### config.mk
export PLATFORM = ihp-sg13g2
export DESIGN_NAME = div
export DESIGN_NICKNAME = d
export VERILOG_FILES = /design/src/rtl/div.sv
export SDC_FILE = /design/constraint.sdc
export NUM_CORES = 1
export LEC_CHECK = 0
export CAP_MARGIN = 20
export CELL_PAD_IN_SITES_DETAIL_PLACEMENT = 1
export CELL_PAD_IN_SITES_GLOBAL_PLACEMENT = 1
export CORE_ASPECT_RATIO = 0.9
export CORE_UTILIZATION = 35
export DETAILED_ROUTE_END_ITERATION = 10
export DONT_BUFFER_PORTS = 1
export GPL_ROUTABILITY_DRIVEN = 0
export PLACE_DENSITY_LB_ADDON = 0.08
export SLEW_MARGIN = 5
export SYNTH_ARGS = -nofsm -noshare
export SYNTH_HDL_FRONTEND = slang
export SYNTH_SLANG_ARGS = --single-unit
export TNS_END_PERCENT = 50
### constraint.sdc
create_clock -name clk -period 2.3 [get_ports clk]
set_input_delay 0 -clock clk [delete_from_list [all_inputs] [get_ports clk]]
set_output_delay 0 -clock clk [all_outputs]
set_load 0.02 [all_outputs]
### src/rtl/div.sv
// -----------------------------------------------------------------------------
// div : iterative RV32M divider (DIV, DIVU, REM, REMU)
//
// Radix-2 restoring divider producing one quotient bit per clock. Only one
// operation is in flight at a time. The result leaves as a writeback pulse that
// carries the destination register, the instruction tag and the instruction
// word.
//
// Ports
//   clk            in   core clock
//   rstn           in   synchronous active-low reset
//   freeze         in   pipeline freeze, holds every register while high
//   div_ctrl       in   decode bundle (legal, div, rem, unsign, rs1_data,
//                       rs2_data, rd_addr, instr_tag, instr)
//   out            out  quotient or remainder
//   out_rd_addr    out  destination register of the completing op
//   out_rd_wr_en   out  writeback strobe, high in the DONE state only
//   instr_tag_out  out  tag of the completing op
//   instr_out      out  instruction word of the completing op
//   div_busy       out  high in CALC and FIX; upstream must not issue then
//   dbg_state_o    out  current FSM state (IDLE=0, CALC=1, FIX=2, DONE=3)
//
// Handshake: an op is accepted in any cycle where div_ctrl.legal and
// div_ctrl.div are high, freeze is low and div_busy is low. No ready/stall
// is returned; an op offered while div_busy is high is dropped. The result is
// valid exactly while out_rd_wr_en is high.
//
// Optional feature (macro DIV_EARLY_OUT_EN): a zero divisor or the signed
// overflow case is recognised at accept time. The op then runs a single CALC
// cycle and writes back three cycles after issue instead of XLEN+2.
//
// XLEN normally comes from global.svh; a 32-bit fallback is provided here.
// -----------------------------------------------------------------------------
`ifndef XLEN
`define XLEN 32
`endif

`ifndef IDU1_OUT_T_DEFINED
`define IDU1_OUT_T_DEFINED
typedef struct packed {
   logic              legal;
   logic              div;
   logic              rem;
   logic              unsign;
   logic [`XLEN-1:0]  rs1_data;
   logic [`XLEN-1:0]  rs2_data;
   logic [4:0]        rd_addr;
   logic [`XLEN-1:0]  instr_tag;
   logic [31:0]       instr;
} idu1_out_t;
`endif

module div (
   input  logic              clk,
   input  logic              rstn,
   input  logic              freeze,
   input  idu1_out_t         div_ctrl,
   output logic [`XLEN-1:0]  out,
   output logic [4:0]        out_rd_addr,
   output logic              out_rd_wr_en,
   output logic [`XLEN-1:0]  instr_tag_out,
   output logic [31:0]       instr_out,
   output logic              div_busy,
   output logic [1:0]        dbg_state_o
);

   localparam int XLEN = `XLEN;
   localparam int CW   = $clog2(XLEN);
   localparam logic [XLEN-1:0] INT_MIN = {1'b1, {(XLEN-1){1'b0}}};

   typedef enum logic [1:0] {IDLE = 2'd0, CALC = 2'd1, FIX = 2'd2, DONE = 2'd3} state_t;

   state_t            state_q, state_d;
   logic [CW-1:0]     count_q, count_d;
   logic [XLEN:0]     prem_q, prem_d;        // partial remainder
   logic [XLEN-1:0]   quot_q, quot_d;        // dividend shifting out, quotient shifting in
   logic [XLEN-1:0]   divisor_q, divisor_d;
   logic [XLEN-1:0]   rs1_q, rs1_d;          // raw dividend, remainder of a divide-by-zero
   logic              qsign_q, qsign_d;
   logic              rsign_q, rsign_d;
   logic              rem_q, rem_d;
   logic              div0_q, div0_d;
   logic              ovf_q, ovf_d;
   logic [4:0]        rd_q, rd_d;
   logic [XLEN-1:0]   tag_q, tag_d;
   logic [31:0]       instr_q, instr_d;
   logic [XLEN-1:0]   out_q, out_d;
   logic [4:0]        out_rd_q, out_rd_d;
   logic [XLEN-1:0]   out_tag_q, out_tag_d;
   logic [31:0]       out_instr_q, out_instr_d;

   logic              accept;
   logic              neg1, neg2;
   logic              in_div0, in_ovf;
   logic [XLEN+1:0]   shifted, trial;
   logic [XLEN-1:0]   q_fix, r_fix, res;

   assign accept  = div_ctrl.legal & div_ctrl.div & ~freeze &
                    ((state_q == IDLE) | (state_q == DONE));
   assign neg1    = ~div_ctrl.unsign & div_ctrl.rs1_data[XLEN-1];
   assign neg2    = ~div_ctrl.unsign & div_ctrl.rs2_data[XLEN-1];
   assign in_div0 = (div_ctrl.rs2_data == '0);
   assign in_ovf  = ~div_ctrl.unsign & (div_ctrl.rs1_data == INT_MIN) &
                    (div_ctrl.rs2_data == '1);

   // prem is always below the divisor, so the shifted value fits in XLEN+1
   // bits and bit XLEN+1 of the difference is a clean borrow flag.
   assign shifted = {prem_q, quot_q[XLEN-1]};
   assign trial   = shifted - {2'b00, divisor_q};

   assign q_fix = qsign_q ? -quot_q : quot_q;
   assign r_fix = rsign_q ? -prem_q[XLEN-1:0] : prem_q[XLEN-1:0];

   always_comb begin
      res = rem_q ? r_fix : q_fix;
      if (div0_q) begin
         res = rem_q ? rs1_q : '1;
      end else if (ovf_q) begin
         res = rem_q ? '0 : INT_MIN;
      end
   end

   always_comb begin
      state_d     = state_q;
      count_d     = count_q;
      prem_d      = prem_q;
      quot_d      = quot_q;
      divisor_d   = divisor_q;
      rs1_d       = rs1_q;
      qsign_d     = qsign_q;
      rsign_d     = rsign_q;
      rem_d       = rem_q;
      div0_d      = div0_q;
      ovf_d       = ovf_q;
      rd_d        = rd_q;
      tag_d       = tag_q;
      instr_d     = instr_q;
      out_d       = out_q;
      out_rd_d    = out_rd_q;
      out_tag_d   = out_tag_q;
      out_instr_d = out_instr_q;

      if (!freeze) begin
         case (state_q)
            CALC: begin
               if (!trial[XLEN+1]) begin
                  prem_d = trial[XLEN:0];
                  quot_d = {quot_q[XLEN-2:0], 1'b1};
               end else begin
                  prem_d = shifted[XLEN:0];
                  quot_d = {quot_q[XLEN-2:0], 1'b0};
               end
               count_d = count_q + 1'b1;
               if (count_q == CW'(XLEN-1)) state_d = FIX;
            end
            FIX: begin
               out_d       = res;
               out_rd_d    = rd_q;
               out_tag_d   = tag_q;
               out_instr_d = instr_q;
               state_d     = DONE;
            end
            DONE:    state_d = IDLE;
            default: state_d = state_q;
         endcase

         // Accept overrides the IDLE/DONE transitions above.
         if (accept) begin
            divisor_d = neg2 ? -div_ctrl.rs2_data : div_ctrl.rs2_data;
            quot_d    = neg1 ? -div_ctrl.rs1_data : div_ctrl.rs1_data;
            rs1_d     = div_ctrl.rs1_data;
            qsign_d   = neg1 ^ neg2;
            rsign_d   = neg1;
            rem_d     = div_ctrl.rem;
            div0_d    = in_div0;
            ovf_d     = in_ovf;
            rd_d      = div_ctrl.rd_addr;
            tag_d     = div_ctrl.instr_tag;
            instr_d   = div_ctrl.instr;
            prem_d    = '0;
            count_d   = '0;
            state_d   = CALC;
`ifdef DIV_EARLY_OUT_EN
            // Result is forced in FIX anyway; one CALC cycle is enough.
            if (in_div0 | in_ovf) count_d = CW'(XLEN-1);
`endif
         end
      end
   end

   always_ff @(posedge clk) begin
      if (!rstn) begin
         state_q     <= IDLE;
         count_q     <= '0;
         prem_q      <= '0;
         quot_q      <= '0;
         divisor_q   <= '0;
         rs1_q       <= '0;
         qsign_q     <= 1'b0;
         rsign_q     <= 1'b0;
         rem_q       <= 1'b0;
         div0_q      <= 1'b0;
         ovf_q       <= 1'b0;
         rd_q        <= '0;
         tag_q       <= '0;
         instr_q     <= '0;
         out_q       <= '0;
         out_rd_q    <= '0;
         out_tag_q   <= '0;
         out_instr_q <= '0;
      end else begin
         state_q     <= state_d;
         count_q     <= count_d;
         prem_q      <= prem_d;
         quot_q      <= quot_d;
         divisor_q   <= divisor_d;
         rs1_q       <= rs1_d;
         qsign_q     <= qsign_d;
         rsign_q     <= rsign_d;
         rem_q       <= rem_d;
         div0_q      <= div0_d;
         ovf_q       <= ovf_d;
         rd_q        <= rd_d;
         tag_q       <= tag_d;
         instr_q     <= instr_d;
         out_q       <= out_d;
         out_rd_q    <= out_rd_d;
         out_tag_q   <= out_tag_d;
         out_instr_q <= out_instr_d;
      end
   end

   assign out           = out_q;
   assign out_rd_addr   = out_rd_q;
   assign instr_tag_out = out_tag_q;
   assign instr_out     = out_instr_q;
   assign out_rd_wr_en  = (state_q == DONE);
   assign div_busy      = (state_q == CALC) | (state_q == FIX);
   assign dbg_state_o   = state_q;

endmodule

### ihp-sg13g2_excerpts/config.mk
# Excerpt of ihp-sg13g2/config.mk
# The design's config.mk overrides what is set with ?=.
export DONT_USE_CELLS += \
sg13g2_lgcp_1 \
sg13g2_sighold \
sg13g2_slgcp_1 \
sg13g2_dfrbp_2
export IO_PLACER_V ?= Metal2
export IO_PLACER_H ?= Metal3
export CORE_MARGIN ?= 17.5
export PLACE_DENSITY ?= 0.65
export MIN_ROUTING_LAYER    ?= Metal2
export MAX_ROUTING_LAYER    ?= Metal5
### ihp-sg13g2_excerpts/tech.lef
# Excerpt of ihp-sg13g2/lef/sg13g2_tech.lef
LAYER Metal2
  TYPE ROUTING ;
  DIRECTION VERTICAL ;
  PITCH 0.48 ;
  WIDTH 0.20 ;
END Metal2
LAYER Metal3
  TYPE ROUTING ;
  DIRECTION HORIZONTAL ;
  PITCH 0.42 ;
  WIDTH 0.20 ;
END Metal3
LAYER Metal4
  TYPE ROUTING ;
  DIRECTION VERTICAL ;
  PITCH 0.48 ;
  WIDTH 0.20 ;
END Metal4
LAYER Metal5
  TYPE ROUTING ;
  DIRECTION HORIZONTAL ;
  PITCH 0.42 ;
  WIDTH 0.20 ;
END Metal5
# Excerpt of ihp-sg13g2/lef/sg13g2_stdcell.lef
SITE CoreSite
  CLASS CORE ;
  SIZE 0.48 BY 3.78 ;
END CoreSite
### ihp-sg13g2_excerpts/setRC.tcl
# Excerpt of ihp-sg13g2/setRC.tcl
# Resistance in kohm and capacitance in pF, per um of wire. Final timing uses extracted values instead.
set_layer_rc -layer Metal2 -resistance 2.53519E-03 -capacitance 1.69121E-04
set_layer_rc -layer Metal3 -resistance 1.54329E-03 -capacitance 1.82832E-04
set_layer_rc -layer Metal4 -resistance 6.31424E-04 -capacitance 1.66454E-04
set_layer_rc -layer Metal5 -resistance 6.84051E-04 -capacitance 8.57431E-05
set_wire_rc -signal -resistance 2.07259E-03 -capacitance 1.73072E-04
set_wire_rc -clock -resistance 2.48603E-03 -capacitance 1.44812E-04
### ihp-sg13g2_excerpts/cells.lib
/* Excerpt of the cell library that the flow read, with its values unchanged. Cells: for some kinds
   of gate, the type with the most total area after synthesis. Some cells of the worst setup path
   after layout are included. Delay tables are given for some arcs of that path. Of an arc's
   conditions, only those that set its delay on the path are kept. Further tables are examples, with
   their first few index points only. Other cells, attributes and tables are omitted. */
/* ihp-sg13g2/lib/sg13g2_stdcell_typ_1p20V_25C.lib */
library (sg13g2_stdcell_typ_1p20V_25C) {
  delay_model : table_lookup;
  capacitive_load_unit (1,pf);
  leakage_power_unit : "1pW";
  time_unit : "1ns";
  voltage_unit : "1V";
  input_threshold_pct_fall : 50;
  input_threshold_pct_rise : 50;
  nom_temperature : 25;
  nom_voltage : 1.2;
  output_threshold_pct_fall : 50;
  output_threshold_pct_rise : 50;
  slew_lower_threshold_pct_fall : 20;
  slew_lower_threshold_pct_rise : 20;
  slew_upper_threshold_pct_fall : 80;
  slew_upper_threshold_pct_rise : 80;
  operating_conditions (sg13g2_stdcell_typ_1p20V_25C) {
    process : 1;
    temperature : 25;
    voltage : 1.2;
  }
  lu_table_template (TIMING_DELAY_7x7ds1) {
    variable_1 : input_net_transition;
    variable_2 : total_output_net_capacitance;
  }
  power_lut_template (passive_POWER_7x1ds1) {
    variable_1 : input_transition_time;
  }
  cell (sg13g2_a21oi_1) {
    area : 9.072;
    cell_leakage_power : 114.477;
    pin (Y) {
      direction : "output";
      function : "!((A1*A2)+B1)";
    }
    pin (A1) {
      direction : "input";
      capacitance : 0.00301392;
    }
    pin (A2) {
      direction : "input";
      capacitance : 0.00304949;
    }
    pin (B1) {
      direction : "input";
      capacitance : 0.00287829;
    }
  }
  cell (sg13g2_a221oi_1) {
    area : 14.5152;
    pin (Y) {
      direction : "output";
      function : "!((A1*A2)+(B1*B2)+C1)";
      timing () {
        related_pin : "C1";
        timing_sense : negative_unate;
        timing_type : combinational;
        when : "(!A1 * !A2 * B1 * !B2)";
        cell_fall (TIMING_DELAY_7x7ds1) {
          index_1 ("0.0186, 0.0966, 0.174, 0.3294, 0.6408, 1.263, 2.5074");
          index_2 ("0.001, 0.0234, 0.039, 0.0648, 0.108, 0.18, 0.3");
          values ( \
            "0.0251661, 0.0766591, 0.111326, 0.168722, 0.264718, 0.424709, 0.691215", \
            "0.0502462, 0.123242, 0.160686, 0.219104, 0.315089, 0.474931, 0.74202", \
            "0.0637931, 0.158347, 0.202122, 0.265656, 0.364101, 0.52419, 0.790467", \
            "0.0815354, 0.211204, 0.267073, 0.344023, 0.454387, 0.620766, 0.887927", \
            "0.104704, 0.288325, 0.364567, 0.465874, 0.603414, 0.796157, 1.0811", \
            "0.132301, 0.394867, 0.504128, 0.643297, 0.830224, 1.07615, 1.41609", \
            "0.161733, 0.529665, 0.689672, 0.893531, 1.15271, 1.49212, 1.93593" \
          );
        }
      }
    }
    pin (A1) {
      direction : "input";
      capacitance : 0.00296655;
    }
    pin (A2) {
      direction : "input";
      capacitance : 0.00300247;
    }
    pin (B1) {
      direction : "input";
      capacitance : 0.00292453;
    }
    pin (B2) {
      direction : "input";
      capacitance : 0.00302059;
    }
    pin (C1) {
      direction : "input";
      capacitance : 0.0028559;
    }
  }
  cell (sg13g2_buf_2) {
    area : 9.072;
    pin (X) {
      direction : "output";
      function : "A";
      timing () {
        related_pin : "A";
        timing_sense : positive_unate;
        timing_type : combinational;
        cell_fall (TIMING_DELAY_7x7ds1) {
          index_1 ("0.0186, 0.0966, 0.174, 0.3294, 0.6408, 1.263, 2.5074");
          index_2 ("0.001, 0.0468, 0.078, 0.1296, 0.216, 0.36, 0.6");
          values ( \
            "0.0610477, 0.122568, 0.157706, 0.215185, 0.311077, 0.470558, 0.736255", \
            "0.0973287, 0.160149, 0.195372, 0.252816, 0.348678, 0.508213, 0.773823", \
            "0.121182, 0.185907, 0.221283, 0.278717, 0.374545, 0.533945, 0.799671", \
            "0.154834, 0.224317, 0.259635, 0.317004, 0.4127, 0.572011, 0.837483", \
            "0.200369, 0.278554, 0.314848, 0.371552, 0.466412, 0.625818, 0.890958", \
            "0.25536, 0.348347, 0.386094, 0.442896, 0.537948, 0.696205, 0.961124", \
            "0.323575, 0.436744, 0.478766, 0.539276, 0.635419, 0.794093, 1.05872" \
          );
        }
      }
    }
    pin (A) {
      direction : "input";
      capacitance : 0.00261926;
    }
  }
  cell (sg13g2_dfrbpq_1) {
    area : 48.9888;
    cell_leakage_power : 510.516;
    pin (Q) {
      direction : "output";
      function : "IQ";
    }
    pin (CLK) {
      direction : "input";
      capacitance : 0.00276968;
      internal_power () {
        rise_power (passive_POWER_7x1ds1) {
          index_1 ("0.0186, 0.0966");
          values ( \
            "0.0110468, 0.0106605" \
          );
        }
      }
    }
    pin (D) {
      direction : "input";
      capacitance : 0.00141962;
    }
    pin (RESET_B) {
      direction : "input";
      capacitance : 0.00508666;
    }
    ff (IQ,IQN) {
      clear : "RESET_B'";
      clocked_on : "CLK";
      next_state : "D";
    }
  }
  cell (sg13g2_nand2_1) {
    area : 7.2576;
    cell_leakage_power : 81.2456;
    pin (Y) {
      direction : "output";
      function : "!(A*B)";
    }
    pin (A) {
      direction : "input";
      capacitance : 0.00288593;
    }
    pin (B) {
      direction : "input";
      capacitance : 0.00297812;
    }
  }
  cell (sg13g2_nand3b_1) {
    area : 12.7008;
    pin (Y) {
      direction : "output";
      function : "!(!A_N*B*C)";
      timing () {
        related_pin : "A_N";
        timing_sense : positive_unate;
        timing_type : combinational;
        cell_rise (TIMING_DELAY_7x7ds1) {
          index_1 ("0.0186, 0.0966, 0.174, 0.3294, 0.6408, 1.263, 2.5074");
          index_2 ("0.001, 0.0234, 0.039, 0.0648, 0.108, 0.18, 0.3");
          values ( \
            "0.0549079, 0.1195, 0.162832, 0.234508, 0.354152, 0.553448, 0.885461", \
            "0.088347, 0.153572, 0.19705, 0.268636, 0.388261, 0.587871, 0.919588", \
            "0.109583, 0.17525, 0.218786, 0.290191, 0.409819, 0.609231, 0.94149", \
            "0.139806, 0.207043, 0.25019, 0.321721, 0.441278, 0.640783, 0.972894", \
            "0.180736, 0.252942, 0.295869, 0.367354, 0.48638, 0.685741, 1.01781", \
            "0.236668, 0.320865, 0.363197, 0.434253, 0.55363, 0.751948, 1.08296", \
            "0.308638, 0.411987, 0.459141, 0.530151, 0.649159, 0.848522, 1.18019" \
          );
        }
      }
    }
    pin (A_N) {
      direction : "input";
      capacitance : 0.00222256;
    }
    pin (B) {
      direction : "input";
      capacitance : 0.00297309;
    }
    pin (C) {
      direction : "input";
      capacitance : 0.00298984;
    }
  }
}
### Cells and area after synthesis, for the excerpt's cell types

Instances and area:

| library cell | number | area of all instances (sq um) |
|---|---|---|
| dfrbpq_1 | 311 | 15,235.5 |
| nand2_1 | 470 | 3,411.1 |
| a21oi_1 | 293 | 2,658.1 |
| a221oi_1 | 23 | 333.8 |
| buf_2 | 31 | 281.2 |
| nand3b_1 | 10 | 127.0 |
| other types (29) | 1,223 | 11,961.5 |
| total | 2,361 | 34,008.3 |

### Slew, load and delay along the final worst setup path

Loads are pin plus wire capacitance. Wire resistance can move a delay away from a plain table lookup.

| launch | value |
|---|---|
| path type | register to register |
| clock arrival at the launching flip-flop | 0.2759 ns |

Arcs:

| library cell | pins | transitions | input wire delay (ns) | input slew (ns) | load capacitance (pF) | arc delay (ns) | arrival at the output (ns) |
|---|---|---|---|---|---|---|---|
| dfrbpq_1 | CLK -> Q | rise -> fall | 0.0000 | 0.0254 | 0.0089 | 0.1770 | 0.4528 |
| buf_2 | A -> X | fall -> fall | 0.0000 | 0.0362 | 0.0092 | 0.0804 | 0.5332 |
| nand2b_1 | A_N -> Y | fall -> fall | 0.0000 | 0.0274 | 0.0067 | 0.0906 | 0.6238 |
| a221oi_1 | B2 -> Y | fall -> rise | 0.0000 | 0.0524 | 0.0045 | 0.1510 | 0.7749 |
| a221oi_1 | C1 -> Y | rise -> fall | 0.0000 | 0.1245 | 0.0111 | 0.0914 | 0.8663 |
| o21ai_1 | A1 -> Y | fall -> rise | 0.0002 | 0.1081 | 0.0049 | 0.1265 | 0.9930 |
| buf_4 | A -> X | rise -> rise | 0.0000 | 0.0895 | 0.0250 | 0.1284 | 1.1214 |
| nand3b_1 | A_N -> Y | rise -> rise | 0.0008 | 0.0429 | 0.0128 | 0.0995 | 1.2218 |
| nand3_1 | B -> Y | rise -> fall | 0.0003 | 0.0750 | 0.0153 | 0.1624 | 1.3844 |
| buf_1 | A -> X | fall -> fall | 0.0002 | 0.1567 | 0.0072 | 0.1170 | 1.5016 |
| a21oi_2 | A1 -> Y | fall -> rise | 0.0001 | 0.0356 | 0.0090 | 0.0720 | 1.5736 |
| a221oi_1 | C1 -> Y | rise -> fall | 0.0001 | 0.0706 | 0.0075 | 0.0610 | 1.6347 |
| buf_1 | A -> X | fall -> fall | 0.0001 | 0.0918 | 0.0048 | 0.0931 | 1.7279 |
| o21ai_1 | A2 -> Y | fall -> rise | 0.0000 | 0.0269 | 0.0062 | 0.0984 | 1.8264 |
| xnor2_1 | B -> Y | rise -> rise | 0.0001 | 0.0993 | 0.0092 | 0.1277 | 1.9542 |
| buf_8 | A -> X | rise -> rise | 0.0001 | 0.1107 | 0.0493 | 0.1168 | 2.0710 |
| buf_16 | A -> X | rise -> rise | 0.0021 | 0.0402 | 0.0359 | 0.0731 | 2.1462 |
| buf_16 | A -> X | rise -> rise | 0.0012 | 0.0236 | 0.0491 | 0.0675 | 2.2150 |
| buf_1 | A -> X | rise -> rise | 0.0000 | 0.0257 | 0.0104 | 0.0801 | 2.2951 |
| nor2_2 | A -> Y | rise -> fall | 0.0002 | 0.0507 | 0.0061 | 0.0417 | 2.3370 |
| xnor2_1 | B -> Y | fall -> fall | 0.0000 | 0.0345 | 0.0047 | 0.0935 | 2.4305 |
| o21ai_1 | A2 -> Y | fall -> rise | 0.0000 | 0.0566 | 0.0018 | 0.0787 | 2.5093 |

| end of the path | value |
|---|---|
| arrival time | 2.5093 ns |
| required time | 2.4567 ns |
| setup slack | -0.0526 ns |

==> impl_metrics.tcl <==
set metrics [dict create \
    cts_inserted_buffers 48 \
    cts_buffer_depth 3 \
    fanout_violations 0 \
    critPathMaxStageDelay_ns 0.18 \
    numClockSinks 311 \
    insertion_delay_ns 0.28 \
    synth_commonest_cells "nand2_1 (470), dfrbpq_1 (311), a21oi_1 (293)" \
    fin_worst_skew_ns 0.007114 \
    num_vias 16855 \
    max_cap_violations 0 \
    io_buffer_count 0 \
    final-seq-area_um2 15240 \
    syn_area_per_cell_um2 14.40 \
    cp_data_arrival_time_ns 2.51 \
    period_needed_ns 2.353 \
    crit_start "divisor_q[3]$_SDFFE_PN0P_" \
    r2r_cells 21 \
    endpoint_kind "flop" \
    multi_input_area_um2 16310 \
    ant_nets 0 \
    grt_pass1_vias 18050 \
    ys_types 35 \
    hold_end "ovf_q$_SDFFE_PN0P_" \
    grt_max_degree 26 \
    path_clk_slew_ns 0.03 \
    r2r_end "prem_q[9]$_SDFFE_PN0P_" \
    fin_cells 2961 \
    rsz0062_at_grt "yes" \
    tns_ns -0.5878 \
    hold_depth 4 \
    worst_ep_required_time_ns 2.46 \
    n_fill_cell 6802 \
    fin_nets 3098 \
    p_leak_nw 3300 \
    synth_area_um2 34010 \
    crit_type "flop to flop" \
    cp_slowest_cell "dfrbpq_1" \
    place_hpwl_um 68810 \
    die_y_um 330.7 \
    violations "setup timing" \
    fmax_mhz 425.1 \
    wire_per_inst_um 30.10 \
    crit_chain "buf_2 -> nand2b_1 -> a221oi_1 -> a221oi_1 -> o21ai_1 -> buf_4 -> nand3b_1 -> nand3_1 -> buf_1 -> a21oi_2 -> a221oi_1 -> buf_1 -> o21ai_1 -> xnor2_1 -> buf_8 -> buf_16 -> buf_16 -> buf_1 -> nor2_2 -> xnor2_1 -> o21ai_1" \
    coreArea_um2 95560 \
    die_area_um2 120200 \
    start_util 0.3559 \
    cts_tree "built" \
    synth_area_leaders "dfrbpq_1 (45%), nand2_1 (10%), a21oi_1 (7.8%)" \
    ctsHtreeMaxLevel 3 \
    hp-start "div_ctrl[77]" \
    io_pins 245 \
    dr.first_iter.drc_count 798 \
    drive_above_1_share 0.04429 \
    final_cell_area_um2 41720 \
    worstSetupStartpointType "flop" \
    rrSetupSlack_ns -0.05 \
    hp-class "input pin to flop" \
    rr_startpoint "divisor_q[3]$_SDFFE_PN0P_" \
    setup_viol 16 \
    taps 0 \
    tightest_slew_ns 0.5468 \
    synth_largest_area_cell "dfrbpq_1" \
    critPathMaxFanout 8 \
    relSlewSlack 0.7819 \
    grt-ovfl-total 0 \
    seq_area_frac_synth 0.4480 \
    synth-seq-cells 311 \
    routed_wl_um 89130 \
    grt_pass1_wl_um 132500 \
    period_share 1.023 \
    area_growth_pct 22.66 \
    routed_via_density 5.692 \
    firstDrtPassIters 5 \
    drc 0 \
    root_buffer "buf_16" \
    grt_antenna_before_repair 3 \
    power.density_nw_per_um2 328.5 \
    timing_hold_violations_final 0 \
    setup_ws_ns -0.05261 \
    synth_warnings 1 \
    placed_area_um2 36580 \
    row_count 77 \
    post-synth-top-count-cell "nand2_1" \
    max-vdd-ir-drop_mv 17.59 \
    grtUsageTotal 0.09517 \
    die_x_um 363.6 \
    synth_top_area_frac 0.4480 \
    p_total_mw 13.70 \
    ys.flop_type "dfrbpq_1" \
    outcome "finished with violations" \
    final-max-slew-violation-count 0 \
    dp_cells 2726 \
    synthCells 2361 \
]
==> worst max-delay path: cells and delay by family, from the launching register on <==
kind	cells	cell delay, ns
buf+inv	8	0.76
compound gates	7	0.68
simple gates	4	0.39
xor+xnor	2	0.22
flops	1	0.18
==> logic make-up after synthesis <==
group / after synthesis / share of synthesized area
buffers and inverters: 329 / 0.07533
flip-flops: 311 / 0.4480
XOR/XNOR: 183 / 0.07811
AND/OR/NAND/NOR: 982 / 0.2373
AO/OA/AOI/OAI: 530 / 0.1478
other: 1 / 0.0002134
multiplexers: 25 / 0.01334
==> registers in the layout, indices dropped and copies added, names as in the netlist, 2 cells and up <==
signal	count
divisor_q	32
out	32
rd_q	5
count_q	5
rs1_q	32
out_rd_addr	5
instr_q	32
tag_q	32
quot_q	32
prem_q	33
instr_tag_out	32
instr_out	32
dbg_state_o	2
==> layout make-up <==
cell class / instances / area share
antenna: 3 / 0.0003914
clock buffer: 49 / 0.05328
clock inverter: 1 / 0.0001305
inverter: 48 / 0.006263
multi-input combinational: 1720 / 0.3909
sequential: 311 / 0.3653
tie: 311 / 0.05411
timing repair buffer: 518 / 0.1296
==> routing by layer <==
metal,global-route usage,wire length [um],share of wire,vias up
Metal1,-,-,-,8881
Metal2,0.2426,50440,0.57,7810
Metal3,0.1474,37350,0.42,162
Metal4,0.0001772,1324,0.015,2
Metal5,0,10,0.00011,-
==> through the flow <==
stage / hold WS [ns] / util / setup slack (ns)
global placement: 0.1117 / 0.3826 / -0.1327
detailed placement: 0.1141 / 0.3828 / -0.2228
finish: 0.02056 / 0.4365 / -0.05261
CTS: 0.00001441 / 0.4347 / -0.01346
floorplan: 0.1058 / - / 0.1413
global route: 0.02332 / 0.4364 / -0.2902
==> cells in the final DEF (no fill, tap or decap), types with 4 or more instances in the layout <==
cell type	count
nand2_1	469
buf_1	324
tiehi	311
dfrbpq_1	308
a21oi_1	292
nor2_1	188
o21ai_1	179
dlygate4sd3_1	153
xnor2_1	124
nand2b_1	64
nor3_1	60
xor2_1	59
buf_16	51
inv_1	49
nor2b_1	44
buf_2	27
mux2_1	25
nand3_1	24
a221oi_1	23
a22oi_1	21
or2_1	18
and2_1	16
nand4_1	16
a21o_1	12
nor4_1	12
nor3_2	11
or3_1	10
nor4_2	10
nand3b_1	10
or4_1	9
nor2_2	7
buf_4	7
and3_1	6
buf_8	5
nand2b_2	4
==> worst max path at each step <==
stage / to / slack (ns) / depth (start not counted)
after global routing: prem_q[16]$_SDFFE_PN0P_ / -0.29 / 19
after CTS: prem_q[16]$_SDFFE_PN0P_ / -0.01 / 13
after global placement: quot_q[31]$_SDFFE_PN0P_ / -0.13 / 13
after floorplan: out[28]$_SDFFE_PN0P_ / 0.14 / 21
after detailed placement: prem_q[16]$_SDFFE_PN0P_ / -0.22 / 16
final: prem_q[9]$_SDFFE_PN0P_ / -0.05 / 21
==> power breakdown <==
part           internal (mW)  total [mW]  switching (mW)
registers               7.48        7.54          0.0613
clock network           3.10        4.80            1.70
logic                  0.636        1.36           0.720
total                   11.2        13.7            2.48
==> repair_timing <==
action                     CTS  global route
hold buffers               153             0
setup buffers               17             9
pin swaps                    8            27
cloned                       0             0
hold endpoints to repair   183             0
gates resized for setup     10            21
setup endpoints to repair   27            45
Power figures use the tool's default switching activity.
